==> src/rtl/mips_pipe_reg.sv <==
// mips_pipe_reg: elastic valid/ready pipeline register, STAGES slots deep; empty slots always hold zero payload.
// Optional build macro PIPE_REG_SKID_EN adds one skid register per slot and makes in_ready_o fully registered.
module mips_pipe_reg #(
   parameter int PAYLOAD_W = 71,
   parameter int STAGES    = 1,
   parameter int CNT_W     = $clog2(2*STAGES+1)
) (
   input  logic                 clk,
   input  logic                 reset,
   input  logic                 flush_i,
   input  logic                 in_valid_i,
   output logic                 in_ready_o,
   input  logic [PAYLOAD_W-1:0] in_data_i,
   output logic                 out_valid_o,
   input  logic                 out_ready_i,
   output logic [PAYLOAD_W-1:0] out_data_o,
   output logic [CNT_W-1:0]     occupancy_o
);
   localparam logic [CNT_W-1:0] CNT_ONE = CNT_W'(1);

   logic [STAGES-1:0]    valid_r;
   logic [PAYLOAD_W-1:0] data_r [STAGES];
   logic [STAGES:0]      ready_s;    // ready_s[s]: slot s can take a beat; [STAGES] is out_ready_i
   logic [STAGES-1:0]    up_valid_s;
   logic [PAYLOAD_W-1:0] up_data_s [STAGES];
   logic                 in_fire_s;
   logic                 out_fire_s;
   logic [CNT_W-1:0]     cnt_r;
`ifdef PIPE_REG_SKID_EN
   logic [STAGES-1:0]    skid_valid_r;
   logic [PAYLOAD_W-1:0] skid_data_r [STAGES];
`endif

   // Beat offered to each slot: the block input for slot 0, the previous slot otherwise.
   always_comb begin
      up_valid_s[0] = in_valid_i;
      up_data_s[0]  = in_data_i;
      for (int s = 1; s < STAGES; s++) begin
         up_valid_s[s] = valid_r[s-1];
         up_data_s[s]  = data_r[s-1];
      end
   end

`ifdef PIPE_REG_SKID_EN
   // Each slot accepts while its skid register is free, so ready never depends on out_ready_i.
   always_comb begin
      ready_s[STAGES] = out_ready_i;
      for (int s = 0; s < STAGES; s++) begin
         ready_s[s] = ~skid_valid_r[s];
      end
   end
`else
   // Combinational ready chain, unrolled: a slot is ready when it or any later slot is empty, or out_ready_i.
   always_comb begin : ready_chain
      logic acc_s;
      acc_s           = out_ready_i;
      ready_s[STAGES] = out_ready_i;
      for (int s = STAGES - 1; s >= 0; s--) begin
         acc_s      = acc_s | ~valid_r[s];
         ready_s[s] = acc_s;
      end
   end
`endif

   assign in_ready_o  = flush_i | ready_s[0];
   assign in_fire_s   = in_valid_i & ready_s[0] & ~flush_i;
   assign out_fire_s  = valid_r[STAGES-1] & out_ready_i;
   assign out_valid_o = valid_r[STAGES-1];
   assign out_data_o  = data_r[STAGES-1];
   assign occupancy_o = cnt_r;

   // Slot storage: load when empty or draining; an invalid load writes a zero bubble.
   always_ff @(posedge clk or posedge reset) begin
      if (reset) begin
         valid_r <= '0;
         for (int s = 0; s < STAGES; s++) begin
            data_r[s] <= '0;
         end
`ifdef PIPE_REG_SKID_EN
         skid_valid_r <= '0;
         for (int s = 0; s < STAGES; s++) begin
            skid_data_r[s] <= '0;
         end
`endif
      end else if (flush_i) begin
         valid_r <= '0;
         for (int s = 0; s < STAGES; s++) begin
            data_r[s] <= '0;
         end
`ifdef PIPE_REG_SKID_EN
         skid_valid_r <= '0;
         for (int s = 0; s < STAGES; s++) begin
            skid_data_r[s] <= '0;
         end
`endif
      end else begin
         for (int s = 0; s < STAGES; s++) begin
`ifdef PIPE_REG_SKID_EN
            if (!valid_r[s] || ready_s[s+1]) begin
               // Skid content is older than anything upstream, so it goes first.
               if (skid_valid_r[s]) begin
                  valid_r[s]      <= 1'b1;
                  data_r[s]       <= skid_data_r[s];
                  skid_valid_r[s] <= 1'b0;
                  skid_data_r[s]  <= '0;
               end else begin
                  valid_r[s] <= up_valid_s[s];
                  data_r[s]  <= up_valid_s[s] ? up_data_s[s] : '0;
               end
            end else if (up_valid_s[s] && ready_s[s]) begin
               skid_valid_r[s] <= 1'b1;
               skid_data_r[s]  <= up_data_s[s];
            end
`else
            if (ready_s[s]) begin
               valid_r[s] <= up_valid_s[s];
               data_r[s]  <= up_valid_s[s] ? up_data_s[s] : '0;
            end
`endif
         end
      end
   end

   // Occupancy tracks accepted minus delivered beats; a flush empties everything.
   always_ff @(posedge clk or posedge reset) begin
      if (reset) begin
         cnt_r <= '0;
      end else if (flush_i) begin
         cnt_r <= '0;
      end else begin
         case ({in_fire_s, out_fire_s})
            2'b10:   cnt_r <= cnt_r + CNT_ONE;
            2'b01:   cnt_r <= cnt_r - CNT_ONE;
            default: cnt_r <= cnt_r;
         endcase
      end
   end
endmodule

==> config.mk <==
export PLATFORM = ihp-sg13g2
export DESIGN_NAME = mips_pipe_reg
export DESIGN_NICKNAME = d
export VERILOG_FILES = /design/src/rtl/mips_pipe_reg.sv
export SDC_FILE = /design/constraint.sdc
export NUM_CORES = 1
export LEC_CHECK = 0
export CAP_MARGIN = 10
export CORE_ASPECT_RATIO = 0.8
export CORE_MARGIN = 20
export CORE_UTILIZATION = 60
export DETAILED_ROUTE_END_ITERATION = 7
export DONT_BUFFER_PORTS = 1
export GPL_TIMING_DRIVEN = 0
export MAX_ROUTING_LAYER = Metal4
export PLACE_DENSITY = 0.8
export SYNTH_ARGS = -nofsm -noshare
export SYNTH_HDL_FRONTEND = slang
export SYNTH_SLANG_ARGS = --single-unit
==> constraint.sdc <==
create_clock -name clk -period 2.52 [get_ports clk]
set_clock_uncertainty 0.15 [all_clocks]
set_input_delay 0.252 -clock clk [delete_from_list [all_inputs] [get_ports clk]]
set_output_delay 0.252 -clock clk [all_outputs]
set_load 0.03 [all_outputs]
### Word level (Yosys, flattened, before mapping)

Index checks and enable logic that the tools add are counted.

| storage, ports and cells | value |
|---|---|
| bits in registers | 74 |
| bits in latches | 0 |
| memory bits (writable) | 0 |
| ROM bits | 0 |
| output and inout bits | 75 |
| memories | 0 |

| operators by class | value |
|---|---|
| add/subtract/negate cells | 2 |
| multipliers | 0 |
| div/mod/pow operators | 0 |
| $lt $le $gt $ge | 0 |
| eq/ne operators | 2 |
| shifts and indexed selects | 0 |
| mux-type cells | 7 |
| bitwise gates (word level) | 7 |
| reductions and logical operators | 2 |

Operator list:

| operator | count |
|---|---|
| $mux W71 | 3 |
| $pmux W2 S2 | 1 |
| $and A1 B1 Y1 | 3 |
| $reduce_bool A3 Y1 | 1 |
| $add A2 B1 Y2 const B | 1 |
| $eq A2 B1 Y1 const B | 1 |
| $eq A2 B2 Y1 const B | 1 |
| $mux W1 | 2 |
| $mux W2 | 1 |
| $not A1 Y1 | 2 |
| $or A1 B1 Y1 | 2 |
| $reduce_bool A2 Y1 | 1 |
| $sub A2 B1 Y2 const B | 1 |

### Logic depth before layout (Yosys ltp)

Gate-level depths: netlist (run 1).

| logic depth | value |
|---|---|
| word-level depth | 7 |
| gate-level depth with buffers | 5 |
| mapped depth without buffers | 3 |

### Worst setup path after synthesis (run 1)

No wires, ideal clock.

| timing | value |
|---|---|
| kind | register to output |
| start | register valid_r, in the netlist out_valid_o |
| end | output in_ready_o |
| data arrival time | 832 ps |
| data required time | 2,118 ps |
| slack | 1,286 ps |
| stages on the path, launching flop included | 5 |
| buffers on the path | 2 |
| path through | dfrbpq_1 nor2b_2 buf_8 buf_16 nand2b_1 |

| on the way | value |
|---|---|
| cells in the longest elaborated chain, start to end | 3 |

RTL lines:

| item | line | RTL |
|---|---|---|
| start: declaration | 21 | `logic [STAGES-1:0] valid_r;` |
| start signal: indexed assignment | 116 | `valid_r[s] <= up_valid_s[s];` |
| $not A1 Y1 | 59 | `acc_s = acc_s \| ~valid_r[s];` |
| $or A1 B1 Y1 | 59 |  |
| $or A1 B1 Y1 | 65 | `assign in_ready_o = flush_i \| ready_s[0];` |
| end: declaration | 12 | `output logic in_ready_o,` |

No other way between the ends.

### Worst setup path in the final report (run 1)

Same ends and word-level chain as after synthesis.

==> results_dict.tcl, run 1 <==
set metrics [dict create \
    antenna_left 0 \
    start_util_pct 62.0 \
    yosys_warnings 1 \
    cts_buffers 17 \
    io_pins 151 \
    route.detailed.drc 0 \
    synthesis.nets 413 \
    crit_fanout 8 \
    period_share_pct 89.4 \
    via_per_inst 6.24 \
    die_w_um 162 \
    synth_ff_type "dfrbpq_1" \
    drt_iter0_drc 190 \
    slowest_delay_ns 0.33 \
    drv_fanout 1 \
    avgRoutedWirePerCell_um 34.8 \
    period_needed_ns 2.25 \
    crit_start "out_valid_o" \
    htree_levels 4 \
    placed_area_um2 7410 \
    cp_slowest_cell "dfrbpq_1" \
    cp-endpoint "in_ready_o" \
    grt_start_max_net_pins 17 \
    tritoncts "built" \
    synth_top_area_cell "dfrbpq_1" \
    synth_area_um2 7090 \
    syn_to_final_growth_pct 27.8 \
    maxCapViolations 0 \
    ys_seq_elements 74 \
    p_per_area_nw_per_um2 310 \
    grt_setup_unrepaired "no" \
    worstMarginPinSlew_ns 0.416 \
    dr_total_vias 2989 \
    num_antenna_cells 0 \
    reg2reg_to "out_data_o[8]" \
    die_area_um2 22200 \
    max-slew-margin-rel_pct 83.4 \
    start_kind "flop" \
    routabilityCongestion 0.711 \
    core_um2 11400 \
    clockBufferDepth 2 \
    grt_pass1_wl_mm 25.2 \
    clk_pin_slew_ns 0.03 \
    setup.worst_path.class "reg2out" \
    dp.cells 381 \
    final_cell_mix "dlygate4sd3_1, dfrbpq_1, nand3_1, nand2_2, a21oi_2" \
    wl_metal2_mm 9.48 \
    yosys-top-cells-area "dfrbpq_1, a21oi_2, nand2_2" \
    clock.fmax_ghz 0.444 \
    synth_cell_types 20 \
    hp-class "in2reg" \
    io_buffers 0 \
    avgSynthCellArea_um2 21.0 \
    p_leak_nw 250 \
    synth-seq-area-share_pct 51.1 \
    ir_drop_mv 5.96 \
    violations "fanout limit" \
    drive_above_1_share_pct 39.2 \
    syn_inst 337 \
    metal4_length_um 315 \
    grt_use_total_pct 14.1 \
    layout_commonest_cell "dlygate4sd3_1" \
    synth_top_area_share_pct 51.1 \
    setup_viol 0 \
    status "finished with violations" \
    r2r_start "out_valid_o" \
    tns_ns 0 \
    hold_violations 0 \
    worstPathCellList "nor2b_2, buf_8, buf_2, buf_16, buf_1, nand2b_1" \
    fin_area_um2 9060 \
    taps 0 \
    cp-end-kind "output port" \
    crit_required_ns 2.12 \
    p_total_mw 2.80 \
    slew_viol_final 0 \
    core.rowCount 25 \
    grt_pass1_vias 3233 \
    clkLatencyLatePin_ns 0.33 \
    fillers 391 \
    cp.arrival_ns 1.85 \
    wl_metal3_mm 6.89 \
    final_nets 551 \
    grt-ovfl-total 0 \
    ctsRootBufferMaster "buf_4" \
    wl_mm 16.7 \
    die_y_um 137 \
    layout.cells.non_filler 479 \
    r2r_setup_slack_ns 0.75 \
    clock-sinks 74 \
    reg2reg_depth 6 \
    first_pass_iters 4 \
    antenna_found_initial 0 \
    dp_hpwl_mm 11.8 \
]
[synthesized netlist by cell type (2+ instances only)]
library cell,count
a21oi_1,4
a21oi_2,69
buf_16,7
buf_2,2
buf_8,22
dfrbpq_1,74
inv_1,2
nand2_1,2
nand2_2,69
nand2b_1,3
nand3_1,72
nor2_1,2
nor2b_1,2
[worst max-delay path: cells and delay by family (launching register included)]
| family | cells | cell delay (ns) |
|---|---|---|
| flops | 1 | 0.33 |
| simple gates | 2 | 0.47 |
| buf+inv | 4 | 0.72 |
[registers in the layout, summed over array words and instances, names as in the netlist]
signal	cells
occupancy_o	2
out_data_o	71
out_valid_o	1
[layer usage]
layer / up-vias / part of all wire, % / global-route usage, %
Metal5: - / 0 / -
Metal4: 0 / 1.9 / 0.324
Metal3: 65 / 41 / 14.6
Metal2: 1424 / 57 / 27.3
Metal1: 1500 / - / -
[where the power goes]
part / internal [mW] / total (mW) / switching [mW]
combinational: 0.157 / 0.280 / 0.122
clock: 0.485 / 0.796 / 0.311
sequential: 1.65 / 1.73 / 0.0797
total: 2.29 / 2.80 / 0.513
[repair_timing]
| action | 4_1_cts | 5_1_grt |
|---|---|---|
| setup buffers | 0 | 0 |
| hold buffers | 75 | 0 |
| endpoints found under the setup margin | 1 | 0 |
| gates resized for setup | 1 | 0 |
| hold endpoints to repair | 73 | 0 |
[layout make-up]
type	count	area (um^2)	area share (%)
Timing Repair Buffer	119	1550	17.1
Inverter	2	10.9	0.120
Multi-Input combinational cell	229	2590	28.6
Clock inverter	6	32.7	0.360
Buffer	32	862	9.51
Clock buffer	17	392	4.33
Sequential cell	74	3630	40.0
[worst min-delay path by stage]
stage               cells after the start        endpoint      startpoint
floorplan                               2   out_data_o[7]   out_data_o[7]
global placement                        2  out_data_o[34]  out_data_o[34]
detailed placement                      2   out_data_o[9]         flush_i
CTS                                     3  occupancy_o[0]      in_valid_i
global route                            3  occupancy_o[0]      in_valid_i
finish                                  3  occupancy_o[0]      in_valid_i
[cell families (layout without fill, tap and decap cells)]
| kind of cell | Yosys count | after routing | share of synthesized area [%] |
|---|---|---|---|
| AND/OR/NAND/NOR | 153 | 153 | 21.3 |
| AO/OA/AOI/OAI | 75 | 75 | 15.0 |
| flip-flops | 74 | 74 | 51.1 |
| buffers and inverters | 34 | 176 | 12.3 |
| multiplexers | 1 | 1 | 0.256 |
[per-stage QoR]
stage | hold WS, ns | setup WS [ns] | utilization [%]
finish | 0.0347 | 0.267 | 79.3
global route | 0.0274 | 0.154 | 79.3
CTS | 0.0224 | 0.233 | 79.3
detailed placement | 0.222 | 0.358 | 64.8
global placement | 0.221 | 0.176 | 62.0
floorplan | 0.205 | 0.622 | -
Power figures use the tool's default switching activity.
==> inputs of run 2 (changes only) <==
Settings changed: CTS_BUF_LIST set to sg13g2_buf_2 sg13g2_buf_4 sg13g2_buf_8, REMOVE_ABC_BUFFERS set to 1.
==> results_dict.tcl, run 2 (synthesis results as in run 1) <==
set metrics [dict create \
    syn_to_final_growth_pct 21.5 \
    dp_hpwl_mm 10.7 \
    wl_mm 18.4 \
    avgRoutedWirePerCell_um 38.3 \
    status "finished with violations" \
    whs_path_depth 3 \
    io_pins 151 \
    p_per_area_nw_per_um2 323 \
    routabilityCongestion 0.736 \
    cp.arrival_ns 1.63 \
    clkLatencyLatePin_ns 0.33 \
    dr_total_vias 3194 \
    die_y_um 137 \
    grt-ovfl-total 0 \
    final_util_pct 75.4 \
    start_util_pct 62.0 \
    final_nets 552 \
    grt_pass1_vias 3280 \
    drive_above_1_share_pct 32.5 \
    reg2reg_depth 6 \
    crit_required_ns 2.12 \
    drt_iter0_drc 274 \
    grt_use_total_pct 14.5 \
    first_pass_iters 4 \
    ctsRootBufferMaster "buf_4" \
    clockBufferDepth 2 \
    core_um2 11400 \
    maxCapViolations 0 \
    cts_resized 0 \
    grt_start_max_net_pins 76 \
    io_buffers 0 \
    antenna_found_initial 0 \
    route.detailed.drc 0 \
    num_antenna_cells 0 \
    clock-sinks 74 \
    hold_violations 0 \
    cts_buffers 17 \
    taps 0 \
    layout_commonest_cell "dlygate4sd3_1" \
    largest_reg_flops 71 \
    crit_fanout 8 \
    core.rowCount 25 \
    die_w_um 162 \
    period_share_pct 80.6 \
    r2r_setup_slack_ns 0.72 \
    final_cell_mix "dlygate4sd3_1, dfrbpq_1, nand3_1, nand2_2, a21oi_2" \
    die_area_um2 22200 \
    hp-class "in2reg" \
    min_to "occupancy_o[0]" \
    period_needed_ns 2.03 \
    antenna_left 0 \
    start_kind "flop" \
    min_from "out_ready_i" \
    violations "fanout limit" \
    clk_pin_slew_ns 0.03 \
    p_leak_nw 263 \
    ir_drop_mv 5.38 \
    setup.worst_path.class "reg2out" \
    htree_levels 4 \
    worstMarginPinSlew_ns 0.290 \
    grt_setup_unrepaired "no" \
    tritoncts "built" \
    reg2reg_to "out_data_o[23]" \
    grt_pass1_wl_mm 25.7 \
    via_per_inst 6.65 \
    setup_viol 0 \
    drv_fanout 1 \
    slew_viol_final 0 \
    clock.fmax_ghz 0.492 \
    r2r_start "out_valid_o" \
    hold_ws_ns 0.0267 \
    cp-end-kind "output port" \
    max-slew-margin-rel_pct 88.4 \
]
run 2: worst max-delay path, stage by stage, from the launching register on:
cell and delay, ns:
dfrbpq_1 0.32, nor2b_2 0.21, buf_1 0.22, buf_1 0.28
nand2b_1 0.27
run 2: timing repair:
item / 4_1_cts / 5_1_grt
endpoints found under the hold margin: 74 / 0
hold buffers: 95 / 0
setup buffers: 0 / 0
run 2: area by class of cell:
| cell class | count | area [um^2] |
|---|---|---|
| sequential | 74 | 3630 |
| fill | 410 | 2810 |
| multi-input combinational | 229 | 2590 |
| timing repair buffer | 152 | 1970 |
| clock buffer | 17 | 392 |
| clock inverter | 6 | 32.7 |
| inverter | 2 | 10.9 |
run 2: routing by layer:
metal	part of all wire [%]	wire length, um	global-route usage (%)
Metal5	0	0	-
Metal4	5.3	974	0.809
Metal3	45	8200	16.3
Metal2	50	9200	25.8
run 2: report_power, final:
group	switching (mW)	internal [mW]	total, mW
sequential	0.0810	1.65	1.73
clock	0.322	0.485	0.808
combinational	0.121	0.127	0.247
total	0.524	2.26	2.79
run 2: per-stage QoR:
| stage | setup TNS (ns) | cells | cell area, um^2 | power (mW) | setup slack [ns] |
|---|---|---|---|---|---|
| finish | 0 | 480 | 8620 | 2.79 | 0.488 |
| CTS | 0 | 460 | 8470 | 2.79 | 0.0799 |
| global placement | -8.35 | 305 | 6230 | 1.85 | -0.605 |
| global route | 0 | 480 | 8620 | 2.86 | 0.363 |
| detailed placement | 0 | 342 | 6500 | 1.86 | 0.797 |
| floorplan | -0.0817 | 305 | 6230 | 1.82 | -0.0817 |
run 2: worst max path at each step:
stage | end | from | slack (ns) | cells past startpoint
2_1_floorplan | in_ready_o | out_valid_o | -0.08 | 2
3_3_place_gp | in_ready_o | out_valid_o | -0.60 | 2
3_5_place_dp | out_data_o[8] | out_valid_o | 0.80 | 6
4_1_cts | occupancy_o[1] | flush_i | 0.08 | 3
5_1_grt | in_ready_o | out_valid_o | 0.36 | 4
6_report | in_ready_o | out_valid_o | 0.49 | 4
==> inputs of run 3 (changes only) <==
Settings changed: ABC_AREA set to 1, PLACE_DENSITY 0.8 to 0.81.
Clock period 2.52 ns to 2 ns, I/O delays scaled along.
==> results_dict.tcl, run 3 <==
set metrics [dict create \
    worstMarginPinSlew_ns 0.236 \
    status "finished with violations" \
    critPathMostFrequentCell "buf_1" \
    r2r_start "out_valid_o" \
    slowest_delay_ns 0.30 \
    place_ws_ns 0.394 \
    synth_top_area_share_pct 61.2 \
    drt_iter0_drc 146 \
    start_kind "flop" \
    grt_pass1_wl_mm 21.5 \
    cp-end-kind "flop" \
    hp-class "in2reg" \
    die_area_um2 19500 \
    crit_fanout 8 \
    drive_above_1_share_pct 5.11 \
    wl_mm 14.7 \
    die_w_um 151 \
    max-slew-margin-rel_pct 90.6 \
    internal-power_mw 2.81 \
    fin_area_um2 7330 \
    setup_viol 0 \
    period_share_pct 85.1 \
    synth-seq-area-share_pct 61.2 \
    clockBufferDepth 2 \
    taps 0 \
    syn_to_final_growth_pct 23.7 \
    yosys_warnings 1 \
    ir_drop_mv 16.5 \
    cp.arrival_ns 1.74 \
    crit_start "out_valid_o" \
    maxCapViolations 0 \
    p_switching_mw 0.598 \
    p_leak_nw 189 \
    grt_setup_unrepaired "no" \
    start_util_pct 64.2 \
    routabilityCongestion 0.726 \
    seqPwrFrac_pct 64.2 \
    hold_violations 0 \
    grt_start_max_net_pins 17 \
    layout_commonest_cell "nand2_1" \
    crit_required_ns 2.04 \
    yosys-top-cells-count "nand2_1, dfrbpq_1, inv_1, o21ai_1, buf_16" \
    final_cell_mix "nand2_1, inv_1, dlygate4sd3_1, dfrbpq_1, o21ai_1" \
    final_util_pct 79.5 \
    p_sw_share_pct 17.5 \
    clock.fmax_ghz 0.588 \
    final.setup.worst_slack_ns 0.298 \
    dr_total_vias 2659 \
    io_buffers 0 \
    antenna_left 0 \
    hold_ws_ns 0.0459 \
    drv_fanout 1 \
    synth_most_common_cell "nand2_1" \
    clock-sinks 74 \
    ys_seq_elements 74 \
    slew_viol_final 0 \
    violations "fanout limit" \
    synth_area_um2 5920 \
    p_per_area_nw_per_um2 465 \
    fillers 317 \
    die_y_um 129 \
    final_nets 522 \
    cts_buffers 17 \
    grt_use_total_pct 14.3 \
    placed_area_um2 5660 \
    worstPathCellList "inv_2, nor2_2, nand2_2, inv_4, buf_1, buf_1, buf_1, nand2_1, o21ai_1" \
    ctsRootBufferMaster "buf_4" \
    clkPwrFrac_pct 29.5 \
    core_um2 9220 \
    clkLatencyLatePin_ns 0.33 \
    synth_ff_type "dfrbpq_1" \
    path_buf_inv 5 \
    avgRoutedWirePerCell_um 32.6 \
    cp_top_family "buffers and inverters" \
    cts_resized 0 \
    synth_cell_types 14 \
    min_from "out_ready_i" \
    dp_hpwl_mm 9.51 \
    core.rowCount 22 \
    syn_inst 329 \
    largest_reg_flops 71 \
    avgSynthCellArea_um2 18.0 \
    combPwrFrac_pct 6.3 \
    cp_slowest_cell "dfrbpq_1" \
    first_pass_iters 4 \
    via_per_inst 5.91 \
    yosys-top-cells-area "dfrbpq_1, o21ai_1, nand2_1" \
    route.detailed.drc 0 \
    period_needed_ns 1.70 \
    num_antenna_cells 0 \
    setup.worst_path.class "reg2reg" \
    p_total_mw 3.41 \
    synth_top_area_cell "dfrbpq_1" \
    htree_levels 4 \
    grt-ovfl-total 0 \
    tritoncts "built" \
    io_pins 151 \
    clk_pin_slew_ns 0.03 \
    grt_pass1_vias 2717 \
    antenna_found_initial 0 \
]
[run 3: final cells by class]
type | instances | area (um^2) | share of cell area (%)
clock buffer | 17 | 392 | 5.35
timing repair buffer | 113 | 1510 | 20.6
sequential | 74 | 3630 | 49.5
inverter | 77 | 428 | 5.84
clock inverter | 6 | 32.7 | 0.446
multi-input combinational | 163 | 1340 | 18.3
[run 3: worst reg2reg max path: cells and delay by family, from the launching register on]
kind | cells | stage delay [ns]
flip-flops | 1 | 0.30
buffers and inverters | 5 | 0.68
AND/OR/NAND/NOR | 3 | 0.36
AO/OA/AOI/OAI | 1 | 0.08
[run 3: cell families (layout without fill, tap and decap cells)]
family / after synthesis / count (layout) / synth area share [%]
buf+inv: 92 / 213 / 16.1
flops: 74 / 74 / 61.2
compound gates: 72 / 72 / 11.0
simple gates: 89 / 89 / 11.1
xor+xnor: 2 / 2 / 0.490
[run 3: repair_timing]
action,in CTS,in global routing
hold buffers,76,0
hold endpoints to repair,74,0
setup buffers,0,0
[run 3: final timing paths]
check,depth (start not counted),end,slack (ns)
max,9,out_data_o[39],0.30
min,6,occupancy_o[0],0.05
max reg2reg,9,out_data_o[39],0.30
min reg2reg,2,out_data_o[55],0.24
max in group asynchronous,4,out_data_o[52],1.18
min in group asynchronous,3,out_data_o[67],0.18
[run 3: metal layers]
layer / track usage, % / routed length [um]
Metal4: 0.0966 / 556
Metal2: 26.9 / 7690
Metal5: - / 0
Metal3: 15.6 / 6420
[run 3: metrics by stage]
stage               setup TNS, ns  std cells
floorplan                       0        314
global placement           -15.40        314
detailed placement              0        351
CTS                             0        450
global route                    0        450
finish                          0        450
[run 3: power groups by stage]
stage,Clock [mW],Combinational (mW),Sequential [mW]
5_1_grt,1.07,0.232,2.19
4_1_cts,0.994,0.205,2.19
3_3_place_gp,0,0.0920,2.21
2_1_floorplan,0,0.0756,2.19
3_5_place_dp,0,0.112,2.21
6_report,1.01,0.215,2.19
